==> config.mk <==
export PLATFORM = asap7
export DESIGN_NAME = craft_round_constants_inv
export DESIGN_NICKNAME = d
export VERILOG_FILES = /design/src/rtl/craft_pkg.sv /design/src/rtl/craft_round_constants_inv.sv
export SDC_FILE = /design/constraint.sdc
export NUM_CORES = 1
export LEC_CHECK = 0
export BUFFER_PORTS_ARGS = -buffer_cell BUFx4_ASAP7_75t_R
export CORE_UTILIZATION = 35
export CORNER = TC
export CTS_BUF_LIST = BUFx4_ASAP7_75t_R BUFx8_ASAP7_75t_R
export DETAILED_ROUTE_END_ITERATION = 7
export GPL_TIMING_DRIVEN = 0
export PLACE_DENSITY = 0.57
export SLEW_MARGIN = 0
export SYNTH_ARGS = -nofsm -noshare
export SYNTH_HDL_FRONTEND = slang
export SYNTH_SLANG_ARGS = --single-unit
==> constraint.sdc <==
# times in ps, capacitances in fF
create_clock -name clk -period 495 [get_ports clk]
set_input_delay 49.5 -clock clk [delete_from_list [all_inputs] [get_ports clk]]
set_output_delay 49.5 -clock clk [all_outputs]
set_load 0.5 [all_outputs]
==> src/rtl/craft_pkg.sv <==
// Shared CRAFT round-constant definitions: LFSR widths, seeds, step functions
// and an elaboration-time lookup of the n-th forward LFSR state.
package craft_pkg;

  localparam int A_W   = 4;
  localparam int B_W   = 3;
  localparam int IDX_W = 5;
  localparam int RC_W  = 8;

  localparam logic [A_W-1:0] A_INIT = 4'h1;
  localparam logic [B_W-1:0] B_INIT = 3'h1;

  typedef struct packed {
    logic [A_W-1:0] a;
    logic [B_W-1:0] b;
  } lfsr_t;

  function automatic logic [A_W-1:0] a_fwd(input logic [A_W-1:0] a);
    return {a[0] ^ a[1], a[3:1]};
  endfunction

  function automatic logic [A_W-1:0] a_bwd(input logic [A_W-1:0] a);
    return {a[2:0], a[3] ^ a[0]};
  endfunction

  function automatic logic [B_W-1:0] b_fwd(input logic [B_W-1:0] b);
    return {b[0] ^ b[1], b[2:1]};
  endfunction

  function automatic logic [B_W-1:0] b_bwd(input logic [B_W-1:0] b);
    return {b[1:0], b[2] ^ b[0]};
  endfunction

  // Walks the forward sequence n steps from the seeds; used for constants only.
  function automatic lfsr_t lfsr_at(input int n);
    lfsr_t s;
    s.a = A_INIT;
    s.b = B_INIT;
    for (int i = 0; i < n; i++) begin
      s.a = a_fwd(s.a);
      s.b = b_fwd(s.b);
    end
    return s;
  endfunction

endpackage

==> src/rtl/craft_round_constants_inv.sv <==
// CRAFT round-constant generator, decryption order (ROUNDS-1 down to 0).
// Define CRAFT_RC_BIDIR_EN to add the dec port and forward-order sequencing.
module craft_round_constants_inv
  import craft_pkg::*;
#(
  parameter int ROUNDS = 32
) (
  input  logic             clk,
  input  logic             rst,
  input  logic             ce,
  input  logic             start,
`ifdef CRAFT_RC_BIDIR_EN
  input  logic             dec,
`endif
  output logic [RC_W-1:0]  rc,
  output logic [IDX_W-1:0] round_idx,
  output logic             valid,
  output logic             last,
  output logic             done
);

  generate
    if (ROUNDS < 1 || ROUNDS > 32) begin : g_bad_rounds
      $error("craft_round_constants_inv: ROUNDS must be in 1..32");
    end
  endgenerate

  localparam lfsr_t            REV_LOAD = lfsr_at(ROUNDS - 1);
  localparam logic [IDX_W-1:0] IDX_TOP  = IDX_W'(ROUNDS - 1);

  logic [A_W-1:0]   a_q, a_d;
  logic [B_W-1:0]   b_q, b_d;
  logic [IDX_W-1:0] idx_q, idx_d;
  logic             valid_q, valid_d;
  logic             done_q, done_d;
  logic             at_end;

`ifdef CRAFT_RC_BIDIR_EN
  logic dec_q, dec_d;

  assign at_end = dec_q ? (idx_q == '0) : (idx_q == IDX_TOP);
`else
  assign at_end = (idx_q == '0);
`endif

  always_comb begin
    // NOTE: every next-state signal takes its hold value first so no path leaves it unassigned (no latches).
    a_d     = a_q;
    b_d     = b_q;
    idx_d   = idx_q;
    valid_d = valid_q;
    done_d  = 1'b0;
`ifdef CRAFT_RC_BIDIR_EN
    dec_d   = dec_q;
`endif
    if (ce) begin
      if (start) begin
        valid_d = 1'b1;
        a_d     = REV_LOAD.a;
        b_d     = REV_LOAD.b;
        idx_d   = IDX_TOP;
`ifdef CRAFT_RC_BIDIR_EN
        dec_d   = dec;
        if (!dec) begin
          a_d   = A_INIT;
          b_d   = B_INIT;
          idx_d = '0;
        end
`endif
      end else if (valid_q) begin
        if (at_end) begin
          // Retire: park on the decryption-order load values, matching reset.
          valid_d = 1'b0;
          done_d  = 1'b1;
          a_d     = REV_LOAD.a;
          b_d     = REV_LOAD.b;
          idx_d   = IDX_TOP;
        end else begin
`ifdef CRAFT_RC_BIDIR_EN
          if (dec_q) begin
            a_d   = a_bwd(a_q);
            b_d   = b_bwd(b_q);
            idx_d = idx_q - 1'b1;
          end else begin
            a_d   = a_fwd(a_q);
            b_d   = b_fwd(b_q);
            idx_d = idx_q + 1'b1;
          end
`else
          a_d   = a_bwd(a_q);
          b_d   = b_bwd(b_q);
          idx_d = idx_q - 1'b1;
`endif
        end
      end
    end
  end

  // NOTE: state registers use non-blocking assignments so all flops update together on the edge.
  always_ff @(posedge clk or posedge rst) begin
    if (rst) begin
      a_q     <= REV_LOAD.a;
      b_q     <= REV_LOAD.b;
      idx_q   <= IDX_TOP;
      valid_q <= 1'b0;
      done_q  <= 1'b0;
`ifdef CRAFT_RC_BIDIR_EN
      dec_q   <= 1'b1;
`endif
    end else begin
      a_q     <= a_d;
      b_q     <= b_d;
      idx_q   <= idx_d;
      valid_q <= valid_d;
      done_q  <= done_d;
`ifdef CRAFT_RC_BIDIR_EN
      dec_q   <= dec_d;
`endif
    end
  end

  assign rc        = {a_q, 1'b0, b_q};
  assign round_idx = idx_q;
  assign valid     = valid_q;
  assign last      = valid_q & at_end;
  assign done      = done_q;

endmodule

==> results.md <==
Synth:
- The post-synthesis instance area is ~11 um2.
- The unique cell type count in the Yosys netlist is 24.
- Averaged over all synthesized cells, the footprint is 0.140 um2.
- The post-synthesis sequential area ratio is about half.
- The yosys synthesis warning count is 1.
- Synthesis handed over a netlist of 79 instances.
- The flip-flop and latch count after synthesis is 14.

Setup path:
- The source of the worst register-to-register timing path is valid.
- The stage delay of the slowest cell on the critical path is approximately 75 ps.
- The critical path launch point type is a flip-flop.
- The worst setup path is captured at an output port.
- The arrival time at the worst endpoint is ~230 ps.
- The worst setup path category is reg -> out.
- The endpoint of the worst-slack reg-to-reg timing path is a_q[2].
- The worst setup slack for register-to-register paths is about 280 ps.
- The critical path goes through AND4x1 -> AND3x1 -> BUFx4.
- The worst-case reg-to-reg path depth is 4.
- The maximum net fanout on the critical path is 5.
- On the critical path, the stage with the largest delay is an instance of DFFASRHQNx1_ASAP7_75t_R.
- The required time at the endpoint of the critical path is between 400 and 500 ps.

Min path:
- The worst hold path begins at ce.
- The classification of the worst-slack hold path is in -> reg.
- The worst-case hold path end point is round_idx[3].
- Counting instances, the worst hold path has a depth of 3.

CTS:
- In this run the clock root is driven by a BUFx4_ASAP7_75t_R.
- Buffers inserted during clock tree synthesis total 3.
- In this run the number of H-tree levels came out at 1.
- The clock tree from TritonCTS is built.
- The maximum root-to-sink buffer count is 2.
- The clock slew seen by the registers of the worst setup and hold paths is ~17 ps.
- Clock latency on the worst-skew pair, taken at its later pin, is 49 ps.
- Gates resized during post-CTS repair numbered 0.
- For this design, the sink count on the clock tree is 14.
- Buffers inserted to repair hold after CTS numbered 0.
- Once the clock tree was built, the setup fixing pass inserted 0 buffers.

Floorplan:
- The number of primary I/O pins is 20.
- The die is roughly 7.6 um tall.
- The initial standard-cell utilization of the core is 36.7%.
- The area enclosed by the die boundary is 57.9 um2.
- The area of the placeable core is roughly 30 um2.
- In this run the core area contains 20 standard-cell rows.
- Measured along the x axis, the die boundary spans about 7.6 um.

Layout:
- The layout-stage area growth over the synthesis result is 34.3%.
- 0 antenna diodes ended up in the layout.
- The layout net count is 118.
- The fraction of layout cells with a size suffix above 1 is roughly 37%.
- The fill cell total of the finished layout is 180.

Placed design:
- During placement, the flow inserted port buffers numbering 17.
- Detailed placement ended at an HPWL of approximately 170 um.
- Routability-driven placement finished with a final weighted congestion of around 0.48.

Detailed routing:
- The highest layer used for signal routing is M5.
- The M4 wire length is around 20 um.
- After detailed routing, the number of remaining DRC violations is 0.
- The detail route stage leaves a number of antenna-violating nets equal to 0.
- The first-pass detailed-route iteration total is 2.
- The average wire length per cell after detail routing is ~1.4 um.
- The ratio of routed vias to standard cells is between 5 and 6.
- In this run, the number of DRC markers left after iteration 0 of detailed routing was 27.
- After detailed routing, the total wire length is about 220 um.
- The length of routed wiring on M2 is between 80 and 90 um.
- Wire segments on M3 add up to about 100 um in the final route.
- The via total after detailed routing is around 850.

Timing:
- The relative slew slack is about 54%.
- Setup repair after global routing left no endpoint under its margin.
- The number of max-slew violations in the final report is 0.
- For the pin with the worst max-slew slack, the measured transition is around 150 ps.
- After layout, the minimum clock period comes to approximately 280 ps.
- The final critical path takes up between 50% and 60% of the cycle.
- Clock skew on the completed layout was measured at roughly 2.1 ps.
- On the final layout, the worst hold slack is 19.0 ps.
- Setup violations remaining at the end of the flow were counted as 0.
- The number of hold-slack violations in the final timing report is 0.
- For this run, the top clock speed supported by timing is 3.59 GHz.
- After routing, the total negative slack on setup checks comes to 0 ps.

Run status:
- The flow ran to the end, and the final reports show no timing, DRC or antenna violations.

GRT:
- The maximum number of pins on one net before global-route repair is 15.
- The number of global-route vias before repair came to ~800.
- The first global-routing pass estimated about 370 um of wire.
- The final global-route overflow total is 0.
- In the global route stage, overall resource usage came out at 4.98%.

Power and ir drop:
- The worst-case IR drop observed on VDD is around 0.0027 V.
- In this run the power density over the cells is 5370 nW/um2.
- The total power after layout is slightly below 0.08 mW.
- The leakage power is about 11 nW.

Job:
- The max-capacitance violation count is 0.
[state kept, by name, summed over array words and instances (netlist names)]
| name | flops |
|---|---|
| a_q | 4 |
| b_q | 3 |
| done | 1 |
| round_idx | 5 |
| valid | 1 |
[metrics by stage]
stage / setup slack, ps / cell area [um2] / cells / utilization (%)
2_1_floorplan: 295 / 11.6 / 92 / -
3_3_place_gp: 271 / 14.5 / 149 / 48.3
3_5_place_dp: 272 / 14.5 / 149 / 48.3
4_1_cts: 216 / 14.8 / 152 / 49.3
5_1_grt: 210 / 14.8 / 152 / 49.3
6_report: 217 / 14.8 / 152 / 49.3
[critical path, delay by kind of cell (launching register included)]
family	cells	cell delay, ps
flops	1	75
buf+inv	1	24
simple gates	2	81
[layout make-up]
class,count,area (um2),area share (%)
Buffer,2,0.219,1.48
Tie cell,15,0.656,4.43
Multi-Input combinational cell,44,4.64,31.3
Clock buffer,3,0.306,2.07
Timing Repair Buffer,17,1.74,11.7
Tap cell,40,1.17,7.88
Sequential cell,14,5.31,35.9
Inverter,17,0.773,5.22
[per-layer routing]
layer / global-route usage [%] / vias up
M4: 2.19 / 13
M5: 2.09 / 0
M2: 11.2 / 472
M3: 9.17 / 48
M7: 0 / -
M1: - / 314
M6: 0 / 0
[power by group]
| group | total [mW] | internal (mW) | switching [mW] |
|---|---|---|---|
| Sequential | 0.0351 | 0.0322 | 0.00289 |
| Combinational | 0.0232 | 0.0132 | 0.00999 |
| Clock | 0.0213 | 0.0110 | 0.0103 |
[cell usage after synthesis (all sizes together)]
cell	n	area share, %
AND2	6	4.8
AND3	4	4.2
AND4	3	2.9
AO21	3	2.4
AO32	3	3.2
AOI21	2	2.1
AOI22	1	1.3
BUF	2	2.0
DFFASRHQN	14	48
INV	17	7.0
NAND2	6	5.3
NOR2	1	0.79
OA21	5	4.6
OA211	3	3.2
OAI21	2	2.1
OR4	4	3.7
TIEHI	1	0.40
TIELO	1	0.40
XNOR2	1	1.5
[worst max-delay path by stage]
stage                      start  slack, ps      to  cells past startpoint
detailed placement  round_idx[2]        272    last                      3
global route        round_idx[2]        210    last                      3
global placement    round_idx[2]        271    last                      3
finish              round_idx[2]        217    last                      3
floorplan           round_idx[2]        295  b_q[2]                      4
CTS                 round_idx[2]        216    last                      3
[layout by cell type (no fill, tap or decap), types with 4 or more instances in the layout]
master                   instances
OR4x1_ASAP7_75t_R                4
AND2x2_ASAP7_75t_R               6
BUFx4_ASAP7_75t_R               20
TIEHIx1_ASAP7_75t_R             14
INVx1_ASAP7_75t_R               16
DFFASRHQNx1_ASAP7_75t_R         14
NAND2x1_ASAP7_75t_R              5
OA21x2_ASAP7_75t_R               5
[cells by family (layout without fill, tap and decap cells)]
group                  count (synthesis)  count (layout)  synth area share (%)
other                                  2              15                 0.794
AO/OA/AOI/OAI                         19              19                  18.9
AND/OR/NAND/NOR                       24              24                  21.7
buffers and inverters                 19              39                  8.99
flip-flops                            14              14                  48.1
XOR/XNOR                               1               1                  1.46
Power figures use the tool's default switching activity.
